$ cat src/rtl/branch_target_buffer_pkg.sv
// Shared constants for the branch target buffer: 2-bit counter states and PC width.
package branch_target_buffer_pkg;

  localparam int PC_W = 32;

  typedef logic [1:0] ctr_t;

  localparam ctr_t CTR_SNT   = 2'b00;
  localparam ctr_t CTR_WNT   = 2'b01;
  localparam ctr_t CTR_WT    = 2'b10;
  localparam ctr_t CTR_ST    = 2'b11;
  localparam ctr_t CTR_RST   = CTR_WNT;
  localparam ctr_t CTR_ALLOC = CTR_WT;

endpackage

$ cat src/rtl/branch_target_buffer_if.sv
// Lookup and training port bundle between the pipeline (master) and the BTB (slave).
interface branch_target_buffer_if;
  import branch_target_buffer_pkg::*;

  logic [PC_W-1:0] PC;
  logic            BTB_Hit;
  logic            Predict_Taken;
  logic [PC_W-1:0] BTB_Addr;
  logic            Update_En;
  logic [PC_W-1:0] Update_PC;
  logic            Update_Taken;
  logic [PC_W-1:0] Update_Target;

  modport master (
    output PC, Update_En, Update_PC, Update_Taken, Update_Target,
    input  BTB_Hit, Predict_Taken, BTB_Addr
  );

  modport slave (
    input  PC, Update_En, Update_PC, Update_Taken, Update_Target,
    output BTB_Hit, Predict_Taken, BTB_Addr
  );
endinterface

$ cat src/rtl/branch_target_buffer_sat_counter2.sv
// 2-bit saturating counter next-state: increments on taken, decrements on not-taken.
module sat_counter2
  import branch_target_buffer_pkg::*;
(
  input  ctr_t ctr_i,
  input  logic taken_i,
  output ctr_t ctr_o
);

  always_comb begin
    ctr_o = ctr_i;
    if (taken_i) begin
      if (ctr_i != CTR_ST)  ctr_o = ctr_i + 2'd1;
    end else begin
      if (ctr_i != CTR_SNT) ctr_o = ctr_i - 2'd1;
    end
  end

endmodule

$ cat src/rtl/branch_target_buffer.sv
// Direct-mapped BTB: combinational lookup on PC, single training port from the resolve stage.
module branch_target_buffer
  import branch_target_buffer_pkg::*;
#(
  parameter int ENTRIES = 16,
  parameter int IDX_W   = 4
) (
  input  logic                  CLK,
  input  logic                  RESET,
  branch_target_buffer_if.slave bus
);

  localparam int TAG_W = PC_W - IDX_W - 2;

  logic [ENTRIES-1:0] valid_q, valid_d;
  logic [TAG_W-1:0]   tag_q    [ENTRIES];
  logic [TAG_W-1:0]   tag_d    [ENTRIES];
  logic [PC_W-1:0]    target_q [ENTRIES];
  logic [PC_W-1:0]    target_d [ENTRIES];
  ctr_t               ctr_q    [ENTRIES];
  ctr_t               ctr_d    [ENTRIES];

  logic [IDX_W-1:0] lk_idx, up_idx;
  logic [TAG_W-1:0] lk_tag, up_tag;
  logic             lk_hit, up_hit;
  ctr_t             ctr_nxt;

  // Byte offset bits never select an entry.
  logic unused_lo;
  assign unused_lo = ^{bus.PC[1:0], bus.Update_PC[1:0]};

  assign lk_idx = bus.PC[IDX_W+1:2];
  assign lk_tag = bus.PC[PC_W-1:IDX_W+2];
  assign lk_hit = valid_q[lk_idx] && (tag_q[lk_idx] == lk_tag);

  assign bus.BTB_Hit       = lk_hit;
  assign bus.Predict_Taken = lk_hit & ctr_q[lk_idx][1];
  assign bus.BTB_Addr      = lk_hit ? target_q[lk_idx] : '0;

  assign up_idx = bus.Update_PC[IDX_W+1:2];
  assign up_tag = bus.Update_PC[PC_W-1:IDX_W+2];
  assign up_hit = valid_q[up_idx] && (tag_q[up_idx] == up_tag);

  sat_counter2 u_sat_counter2 (
    .ctr_i   (ctr_q[up_idx]),
    .taken_i (bus.Update_Taken),
    .ctr_o   (ctr_nxt)
  );

  always_comb begin
    valid_d  = valid_q;
    tag_d    = tag_q;
    target_d = target_q;
    ctr_d    = ctr_q;
    if (bus.Update_En) begin
      if (up_hit) begin
        ctr_d[up_idx] = ctr_nxt;
        if (bus.Update_Taken) target_d[up_idx] = bus.Update_Target;
      end else if (bus.Update_Taken) begin
        // Not-taken misses are never allocated, so only taken misses replace.
        valid_d[up_idx]  = 1'b1;
        tag_d[up_idx]    = up_tag;
        target_d[up_idx] = bus.Update_Target;
        ctr_d[up_idx]    = CTR_ALLOC;
      end
    end
  end

  always_ff @(posedge CLK) begin
    if (RESET) begin
      valid_q <= '0;
      for (int i = 0; i < ENTRIES; i++) ctr_q[i] <= CTR_RST;
    end else begin
      valid_q <= valid_d;
      ctr_q   <= ctr_d;
    end
  end

  // Tag/target need no reset value; only hold them so a reset-cycle update is discarded.
  always_ff @(posedge CLK) begin
    if (!RESET) begin
      tag_q    <= tag_d;
      target_q <= target_d;
    end
  end

endmodule

$ cat src/flat_wrapper.sv
// flat-port wrapper written by rule: the top's interface ports become plain ports
module branch_target_buffer_flat import branch_target_buffer_pkg::*;
#(
  parameter int ENTRIES = 16,
  parameter int IDX_W   = 4
)
  (CLK, RESET, bus_PC, bus_Update_En, bus_Update_PC, bus_Update_Taken, bus_Update_Target, bus_BTB_Hit, bus_Predict_Taken, bus_BTB_Addr);
  branch_target_buffer_if bus_i ();
  input  logic CLK;
  input  logic RESET;
  input wire logic [$bits(bus_i.PC)-1:0] bus_PC;
  input wire logic [$bits(bus_i.Update_En)-1:0] bus_Update_En;
  input wire logic [$bits(bus_i.Update_PC)-1:0] bus_Update_PC;
  input wire logic [$bits(bus_i.Update_Taken)-1:0] bus_Update_Taken;
  input wire logic [$bits(bus_i.Update_Target)-1:0] bus_Update_Target;
  output wire logic [$bits(bus_i.BTB_Hit)-1:0] bus_BTB_Hit;
  output wire logic [$bits(bus_i.Predict_Taken)-1:0] bus_Predict_Taken;
  output wire logic [$bits(bus_i.BTB_Addr)-1:0] bus_BTB_Addr;
  assign bus_i.PC = bus_PC;
  assign bus_i.Update_En = bus_Update_En;
  assign bus_i.Update_PC = bus_Update_PC;
  assign bus_i.Update_Taken = bus_Update_Taken;
  assign bus_i.Update_Target = bus_Update_Target;
  assign bus_BTB_Hit = bus_i.BTB_Hit;
  assign bus_Predict_Taken = bus_i.Predict_Taken;
  assign bus_BTB_Addr = bus_i.BTB_Addr;
  branch_target_buffer #(.ENTRIES(ENTRIES), .IDX_W(IDX_W)) u_core (.CLK(CLK), .RESET(RESET), .bus(bus_i));
endmodule
$ cat config.mk
export PLATFORM = ihp-sg13g2
export DESIGN_NAME = branch_target_buffer_flat
export DESIGN_NICKNAME = d
export VERILOG_FILES = /design/src/rtl/branch_target_buffer_pkg.sv /design/src/rtl/branch_target_buffer_if.sv /design/src/rtl/branch_target_buffer_sat_counter2.sv /design/src/rtl/branch_target_buffer.sv /design/src/flat_wrapper.sv
export SDC_FILE = /design/constraint.sdc
export NUM_CORES = 1
export LEC_CHECK = 0
export ABC_AREA = 0
export BUFFER_PORTS_ARGS = -buffer_cell sg13g2_buf_4
export CAP_MARGIN = 20
export CELL_PAD_IN_SITES_DETAIL_PLACEMENT = 2
export CELL_PAD_IN_SITES_GLOBAL_PLACEMENT = 2
export CORE_AREA = 24 24 665 348
export CTS_BUF_LIST = sg13g2_buf_4 sg13g2_buf_8
export DETAILED_ROUTE_END_ITERATION = 12
export DIE_AREA = 0 0 689 372
export HOLD_SLACK_MARGIN = 0.02
export PLACE_DENSITY_LB_ADDON = 0.1
export SYNTH_ARGS = -nofsm -noshare
export SYNTH_HDL_FRONTEND = slang
export SYNTH_SLANG_ARGS = --single-unit
$ cat constraint.sdc
create_clock -name CLK -period 3.79 [get_ports CLK]
set_input_delay 0.1895 -clock CLK [delete_from_list [all_inputs] [get_ports CLK]]
set_output_delay 0.1895 -clock CLK [all_outputs]
set_load 0.1 [all_outputs]
==> results of run 1 <==
## layout make-up
| class | instances | area share |
|---|---|---|
| Sequential cell | 976 | 0.458 |
| Multi-Input combinational cell | 1875 | 0.367 |
| Tie cell | 976 | 0.0678 |
| Timing Repair Buffer | 677 | 0.0642 |
| Clock buffer | 177 | 0.0400 |
| Inverter | 54 | 0.00283 |
## worst max-delay path: cells and delay by family, from the launching register on
kind / cells / cell delay [ns]
flip-flops: 1 / 0.21
AND/OR/NAND/NOR: 4 / 1.09
buffers and inverters: 5 / 0.77
XOR/XNOR: 1 / 0.28
multiplexers: 2 / 0.44
## through the flow
stage,setup slack (ns),util,power [µW]
after floorplan,1.18,-,18200
after global placement,0.389,0.482,19000
after detailed placement,0.360,0.482,19100
after CTS,0.333,0.507,25300
after global routing,0.175,0.507,26000
final,0.318,0.507,25300
## flip-flops by register name (all words and copies together), names as in the netlist
| name | cells |
|---|---|
| u_core.ctr_q | 32 |
| u_core.valid_q | 16 |
| u_core.target_q | 512 |
| u_core.tag_q | 416 |
## placed cells by master, fill, tap and decap left out
master	Yosys	final
a22oi_1	27	27
nand2_2	15	15
buf_2	99	75
nand2_1	28	28
or4_1	3	3
dlygate4sd3_1	0	59
xor2_1	13	13
nor2b_1	40	40
or2_1	8	8
dfrbpq_1	976	976
nand2b_2	1	1
nor4_2	3	3
nor2_1	52	52
buf_8	35	182
inv_1	53	53
inv_2	1	1
mux4_1	410	410
buf_4	24	143
buf_1	187	395
and3_1	5	5
xnor2_1	29	29
a221oi_1	20	20
nor3_1	29	29
nor4_1	14	14
nand2b_1	32	32
a21o_1	28	28
o21ai_1	30	30
tiehi	1	976
nand4_1	29	29
a21oi_2	3	3
a21oi_1	48	48
mux2_1	976	976
and2_1	10	10
and4_1	4	4
nand3b_1	3	3
nand3_1	15	15
## timing repair
action / in CTS / in global routing
hold endpoints to repair: 373 / 0
setup endpoints to repair: 0 / 0
gates resized for setup: 0 / 0
setup buffers: 0 / 0
hold buffers: 59 / 0
## final timing paths
kind	slack, ns	from	cells past startpoint	endpoint
min reg2reg	0.31	u_core.ctr_q[6]	2	u_core.ctr_q[6]
max reg2reg	1.09	u_core.tag_q[186]	12	u_core.tag_q[282]
min	0.18	bus_Update_PC[25]	3	u_core.tag_q[409]
max	0.32	u_core.tag_q[398]	12	bus_BTB_Addr[30]
## cells by family after synthesis
| family | after synthesis | synth area share |
|---|---|---|
| mux | 1386 | 0.363 |
| flops | 976 | 0.520 |
| buf+inv | 443 | 0.0623 |
| simple gates | 291 | 0.0295 |
| compound gates | 156 | 0.0184 |
| xor+xnor | 42 | 0.00664 |
| other cells | 1 | 0.0000790 |
## power breakdown
group | switching [µW] | internal, µW
clock network | 2850 | 3450
registers | 603 | 15600
logic | 1140 | 1630
total | 4590 | 20700
## layer usage
metal	part of all wire	track usage	vias up
Metal5	0.0013	0.000275	-
Metal2	0.42	0.208	14600
Metal4	0.0048	0.000113	18
Metal3	0.57	0.231	193
Metal1	-	-	15500
==> metrics, run 1 <==
CTS Root Cell=buf_8; Max Cap Viol=0; number of CTS-inserted buffers=around 170; Residual DRC=0; initial DRC count=927; status=finished with violations; sequential area share after synthesis=0.520; wire length on Metal2=94300 µm; I/O Pins=134; post-route ant nets=0; setup TNS=0 ns; Tmin final=3.47 ns; CP max-delay cell=nand4_1; synth warn=1; WP data required=3.60 ns; worst hold path class=input port to flip-flop; RSZ-0062 raised after global routing=false; number of global-route vias before repair=35500; worst slew pin tran=0.755 ns; H-tree depth=5; n_taps=0; Avg Cell Area, Syn=27.9 µm²; max-fanout violation count=1; HPWL after DPL=174000 µm; Seq. cell area=roughly 48000 µm²; std cell rows=85; register bit total from synthesis=976; CP Launch Type=flip-flop; worst path cell trace=mux4_1 > mux4_1 > xnor2_1 > nand4_1 > nor4_1 > buf_1 > nand4_1 > buf_4 > buf_4 > buf_1 > nor2b_1 > buf_4; DP Cell Count=~4500; DR WL Metal3=127000 µm; IO buf count=between 100 and 150; Unique masters post-synth=36; critical path peak fanout=8; via count=30200; initial antenna violation count=1; CTS tree=done; gr usage total=0.111; share of layout cells above drive strength 1=0.0893; Final #Nets=slightly below 5000; Die ar.=about 260000 µm²; Clock Skew=0.0220 ns; core area=just over 200000 µm²; WHS=0.181 ns; Pwr Density=roughly 240 nW/µm²; final wirelength=223000 µm; Clock Pin Slew Worst Setup and Hold Paths=0.03 ns; Clock Latency Late Sink=0.49 ns; Yosys top cell area share=0.520; Most used DFF post-synth=dfrbpq_1; largest net degree at the start of global routing=17; Critical Path Sink Type=primary output; initial core utilization=0.446; top cell type by total area after synthesis=dfrbpq_1; RePlAce Congestion=0.493; Longest Clk Path Bufs=4; Post-Synthesis Cells=roughly 3300; WS Path Type=flip-flop to primary output; CP max stage delay=approximately 0.49 ns; Die Wd=between 600 and 700 µm; failing checks=fanout limit; # diodes=0; Cell Area, Placed=a little under 100000 µm²; height of the die=roughly 370 µm; dominant cells by area after synthesis=dfrbpq_1 (52%), mux2_1 (19%), mux4_1 (17%); final hold viol count=0; grt ovf=0; multi-input logic area=38300 µm²; Max IR drop VDD=0.00589 V; Metal4 wire length=1070 µm; most frequent CP cell=buf_4; Cell Count, Final, Fillers Out=roughly 4700; final-report setup violation count=0; Clock Sinks=976; final non-filler cell area=104000 µm²; synthesized area=91900 µm²; via/cell ratio=approximately 6.4; Worst Path Arrival=roughly 3.3 ns; router iterations before antenna repair=4; slew margin rel.=0.699; first-pass GRT wire length=316000 µm; Max Clk Rate=0.288 GHz; fin. max-slew vios=0; leak pwr=6.91 µW; P&R area growth vs syn=13.6%; number of fill cells=~12000; synth cell count leaders=dfrbpq_1 (976), mux2_1 (976), mux4_1 (410); Final Cycle Share=0.916; DR WL/cell=47.1 µm
Note: power is estimated with default switching activity, not from simulation.
==> run 2: changes to the inputs <==
Settings changed: CORE_AREA 24 24 665 348 to 20 20 879 453, DIE_AREA 0 0 689 372 to 0 0 899 473.
==> run 2 against run 1 <==
Net effect: the run still ends with fanout limit unresolved; worst hold slack lost 0.026 ns; design area grew 0.99%; first-iteration DRC count grew 18%; critical path depth is the same; critical path type is now input port to primary output; flip-flop and latch count is the same; non-clock buffer count grew 28; sequential share of layout area shrank 0.45 points; register-to-register slack lost 0.09 ns; critical endpoint is now bus_BTB_Addr[20].
==> metrics, run 2 (synthesis results as in run 1) <==
n_taps=0; core area=about 370000 µm²; post-route ant nets=0; final wirelength=244000 µm; Worst Path Arrival=3.17 ns; Cell Area, Placed=roughly 100000 µm²; I/O Pins=134; switching part of the total power=0.184; largest registers=u_core.target_q (512), u_core.tag_q (416), u_core.ctr_q (32); HPWL after DPL=183000 µm; worst slew pin tran=0.720 ns; via count=30300; via/cell ratio=6.37; setup TNS=0 ns; failing checks=fanout limit; Critical Path Sink Type=primary output; Tmin final=3.36 ns; share of layout cells above drive strength 1=0.0994; Max IR drop VDD=0.00252 V; Post-CTS Setup Bufs=0; CP max stage delay=0.47 ns; Clock Skew=0.0200 ns; height of the die=473 µm; initial DRC count=between 1000 and 1500; first-pass GRT wire length=341000 µm; gr usage total=0.0729; max-fanout violation count=1; slew margin rel.=0.713; Reg with most FFs=u_core.target_q; CTS tree=done; P&R area growth vs syn=14.8%; Longest Clk Path Bufs=4; std cell rows=113; WP data required=between 3 and 4 ns; Clock Latency Late Sink=0.46 ns; Pwr Density=~240 nW/µm²; Clock Pin Slew Worst Setup and Hold Paths=0.04 ns; number of CTS-inserted buffers=164; cell depth of the worst setup path=12; Final #Nets=about 4900; Sequential Power Share=0.642; Residual DRC=0; critical path peak fanout=8; worst hold path class=input port to flip-flop; Die ar.=425000 µm²; commonest cells after routing, fill and taps aside=mux2_1 (976), dfrbpq_1 (976), tiehi (976); CP Launch Type=input port; RePlAce Congestion=0.455; CTS Root Cell=buf_8; final hold viol count=0; pre-CTS setup slack=0.170 ns; Hold Path Depth=3; Die Wd=899 µm; Max Clk Rate=a little under 0.3 GHz; worst path cell trace=buf_4 > buf_4 > buf_2 > buf_2 > buf_2 > buf_1 > buf_1 > buf_1 > mux4_1 > mux4_1 > nor2b_1 > buf_4; RSZ-0062 raised after global routing=false; post-route worst setup slack=about 0.43 ns; Clock power frac=0.250; Buf+Inv Stages, Crit Path=9; grt ovf=0; delay-heaviest family, CP=buffers and inverters; flop2flop setup slack=1.00 ns; internal power=20600 µW; CP max-delay cell=buf_1; Max Cap Viol=0; Final Cycle Share=0.886; largest net degree at the start of global routing=9; number of global-route vias before repair=between 30000 and 40000; WS Path Type=input port to primary output; Psw=4650 µW; status=finished with violations; Largest register FFs=512; IO buf count=129; R2R depth=10; final non-filler cell area=105000 µm²; fin. max-slew vios=0; leak pwr=16.9 µW; Layout Utilization=0.287; part of the power in combinational logic=0.109; initial antenna violation count=2; DR WL/cell=51.3 µm; Clock Sinks=976; router iterations before antenna repair=4; final-report setup violation count=0; WHS=between 0.15 and 0.2 ns; H-tree depth=5; initial core utilization=0.251
## run 2: cell types whose count changed in the layout (fill, tap and decap cells not counted), sizes merged
cell,change
dlygate4sd3,+1
antennanp,+6
buf,+19
inv,+5
## run 2: through the flow
step | total power [µW] | instances
6_report | 25200 | 4766
5_1_grt | 26200 | 4766
4_1_cts | 25400 | 4760
3_5_place_dp | 19100 | 4526
3_3_place_gp | 19000 | 4526
2_1_floorplan | 18200 | 4270
## run 2: worst register-to-register path, stage delays in order (launching register included)
cell           delay (ns)
dfrbpq_1             0.20
mux4_1               0.21
xnor2_1              0.31
a221oi_1             0.33
a21o_1               0.18
a221oi_1             0.21
and2_1               0.24
buf_1                0.23
nand4_1              0.20
a221oi_1             0.17
dlygate4sd3_1        0.39
## run 2: routing by layer
metal	global-route usage	routed length, µm	vias up
Metal2	0.168	128000	14700
Metal3	0.127	116000	133
Metal1	-	-	15500
Metal5	0	0	-
Metal4	0	941	0
## run 2: power by group through the flow
stage                     clock network, µW  logic, µW  registers [µW]
after global routing                   6870       2980           16300
after global placement                    0       2700           16300
final                                  6300       2740           16200
after floorplan                           0       2090           16100
after detailed placement                  0       2720           16400
after CTS                              6450       2780           16200
## run 2: cell type report
type,instances,area [µm²]
inverters,54,296
clock inverters,5,32.7
flip-flops and latches,976,47800
multi-input cells,1875,38300
fillers,24300,261000
diodes,6,32.7
tie cells,976,7080
repair buffers,705,7870
clock buffers,169,3990
## run 2: final timing paths
check | start | endpoint
setup / recovery | bus_PC[4] | bus_BTB_Addr[20]
hold / removal | bus_Update_PC[28] | u_core.tag_q[22]
setup reg to reg | u_core.tag_q[211] | u_core.ctr_q[5]
hold reg to reg | u_core.ctr_q[14] | u_core.ctr_q[14]
## run 2: what timing repair did
action / 4_1_cts / 5_1_grt
hold buffers: 60 / 0
hold endpoints to repair: 438 / 0
gates resized for setup: 0 / 1
setup endpoints to repair: 0 / 1
==> run 3: changes to the inputs <==
Settings changed: CORE_AREA 20 20 879 453 to 20 20 876 452, DIE_AREA 0 0 899 473 to 0 0 896 472, SYNTH_HIERARCHICAL set to 1.
==> run 3 against run 2 <==
Net effect: the flow now finishes without violations; die area fell by 0.54%; clock skew increased by 0.0061 ns; power hardly changed; worst hold slack lost 0.0065 ns; first-iteration DRC count decreased by 14%; clock power is essentially flat; worst setup slack better by 0.045 ns; via count fell by 1.7%; sequential power about the same; non-clock buffer count rose by 8; area after synthesis is 0.73% lower.
==> metrics, run 3 <==
status=completed; H-tree depth=5; Max Clk Rate=0.302 GHz; setup TNS=0 ns; CP Launch Type=input port; number of CTS-inserted buffers=164; initial antenna violation count=2; P&R area growth vs syn=15.2%; DR WL Metal3=between 100000 and 150000 µm; Metal4 Use GR=0.000270; gr usage total=0.0717; I/O Pins=134; leak pwr=about 17 µW; IO buf count=around 130; Max IR drop VDD=0.00615 V; Tmin final=3.31 ns; Clock Sinks=slightly below 1000; Clock Latency Late Sink=0.45 ns; CTS Root Cell=buf_8; Pwr Density=240 nW/µm²; mux contribution to synthesized area=0.366; Critical Path Sink Type=primary output; height of the die=472 µm; post-synthesis xor/xnor area fraction=0.0108; RePlAce Congestion=0.457; Largest register FFs=512; Simple-Gate Fraction of Synth Area=0.0262; initial DRC count=941; largest registers=u_core/target_q (512), u_core/tag_q (416), u_core/ctr_q (32); synth warn=5; post-route ant nets=0; initial core utilization=0.250; fin. max-slew vios=0; synthesized area=around 90000 µm²; top cell type by total area after synthesis=dfrbpq_1; Post-Synthesis Cells=roughly 3300; critical path peak fanout=8; leading cell type in the layout, fill and taps excluded=mux2_1; worst hold path class=input port to flip-flop; Avg Cell Area, Syn=27.9 µm²; number of fill cells=24200; number of global-route vias before repair=35100; via/cell ratio=6.28; Metal4 wire length=2090 µm; n_taps=0; largest net degree at the start of global routing=9; max-fanout violation count=0; DR WL/cell=50.5 µm; core area=366000 µm²; synth cell count leaders=mux2_1 (1000), dfrbpq_1 (976), mux4_1 (399); Final Cycle Share=0.874; largest family of logic cells by synthesized area=multiplexers; router iterations before antenna repair=4; Residual DRC=0; share of layout cells above drive strength 1=0.0992; WS Path Type=input port to primary output; final hold viol count=0; compound-cell area share of the yosys netlist=0.0152; Longest Clk Path Bufs=4; wire length on Metal2=~120000 µm; Die Wd=between 800 and 900 µm; Reg with most FFs=u_core/target_q; via count=29800; Most used DFF post-synth=dfrbpq_1; grt ovf=0; dominant cells by area after synthesis=dfrbpq_1 (52%), mux2_1 (20%), mux4_1 (17%); # diodes=0; HPWL after DPL=180000 µm; first-pass GRT wire length=335000 µm; worst slew pin tran=slightly above 0.9 ns; final wirelength=240000 µm; slew margin rel.=0.632; Worst Path Arrival=3.12 ns; GR Layer Usage Metal3=0.125; CTS tree=done; commonest cells after routing, fill and taps aside=mux2_1 (1000), dfrbpq_1 (976), tiehi (976); GR peak layer=Metal2; Metal2 GRT Util=0.164; WP data required=3.60 ns; Clock Skew=0.0261 ns; Yosys top cell area share=0.524; Layout Utilization=0.287; Max Cap Viol=0; Clock Pin Slew Worst Setup and Hold Paths=around 0.04 ns; RSZ-0062 raised after global routing=false; Unique masters post-synth=38; Final #Nets=4842; final-report setup violation count=0; Die ar.=423000 µm²; std cell rows=113; register bit total from synthesis=around 980; most common cell in the netlist=mux2_1; WHS=roughly 0.15 ns; sequential area share after synthesis=0.524
-- run 3: cell count changes in the layout (fill, tap and decap cells not counted), moves of 11 or more --
cell      delta
mux2_1      +24
xnor2_1     +14
mux4_1      -11
xor2_1      +12
a21oi_1     -35
o21ai_1     +36
a22oi_1     -17
nand2b_1    -12
nand2_1     +18
-- run 3: stage by stage --
stage | setup slack (ns) | cell area (µm²) | std cells | power (µW)
4_1_cts | 0.226 | 105000 | 4748 | 25400
2_1_floorplan | 1.20 | 98300 | 4244 | 18200
3_3_place_gp | 0.234 | 100000 | 4517 | 19000
3_5_place_dp | 0.240 | 100000 | 4517 | 19100
6_report | 0.477 | 105000 | 4748 | 25200
5_1_grt | 0.0812 | 105000 | 4748 | 26200
-- run 3: logic make-up (layout without fill, tap and decap cells) --
family,count (synthesis),in the layout
compound gates,130,130
flops,976,976
xor+xnor,68,68
buf+inv,427,931
mux,1399,1399
simple gates,268,268
other cells,1,976
-- run 3: metal layers --
layer	vias to the layer above	part of all wire
Metal5	-	0.000042
Metal4	2	0.0087
Metal3	140	0.47
Metal2	14300	0.52
Metal1	15400	-
-- run 3: worst paths after layout --
kind	depth (start not counted)	start	endpoint	slack, ns
min	3	bus_Update_PC[22]	u_core/tag_q[42]	0.15
min reg2reg	1	u_core/ctr_q[20]	u_core/ctr_q[20]	0.31
max reg2reg	13	u_core/tag_q[131]	u_core/tag_q[218]	0.98
max	14	bus_PC[4]	bus_BTB_Addr[17]	0.48
-- run 3: timing repair --
| action | in CTS | in global routing |
|---|---|---|
| setup buffers | 0 | 0 |
| endpoints found under the hold margin | 346 | 0 |
| gates resized for setup | 0 | 0 |
| hold buffers | 59 | 0 |
-- run 3: final cells by class --
type / instances / area [µm²] / area share
Clock buffer: 169 / 3990 / 0.0379
Clock inverter: 3 / 25.4 / 0.000242
Inverter: 46 / 252 / 0.00240
Multi-Input combinational cell: 1865 / 38100 / 0.363
Sequential cell: 976 / 47800 / 0.455
Tie cell: 976 / 7080 / 0.0674
Timing Repair Buffer: 713 / 7780 / 0.0741
-- run 3: power breakdown --
part | internal [µW] | switching (µW)
clock network | 3300 | 2970
logic | 1640 | 1080
registers | 15600 | 585
total | 20600 | 4640
-- run 3: critical path, stage by stage --
cell and delay [ns]:
buf_4 0.12, buf_1 0.29, buf_1 0.27, buf_1 0.32, mux4_1 0.31, mux4_1 0.19
xor2_1 0.15, nor4_1 0.28, nand4_1 0.17, buf_4 0.17, buf_8 0.12, buf_4 0.12
nor2b_1 0.15, buf_4 0.22
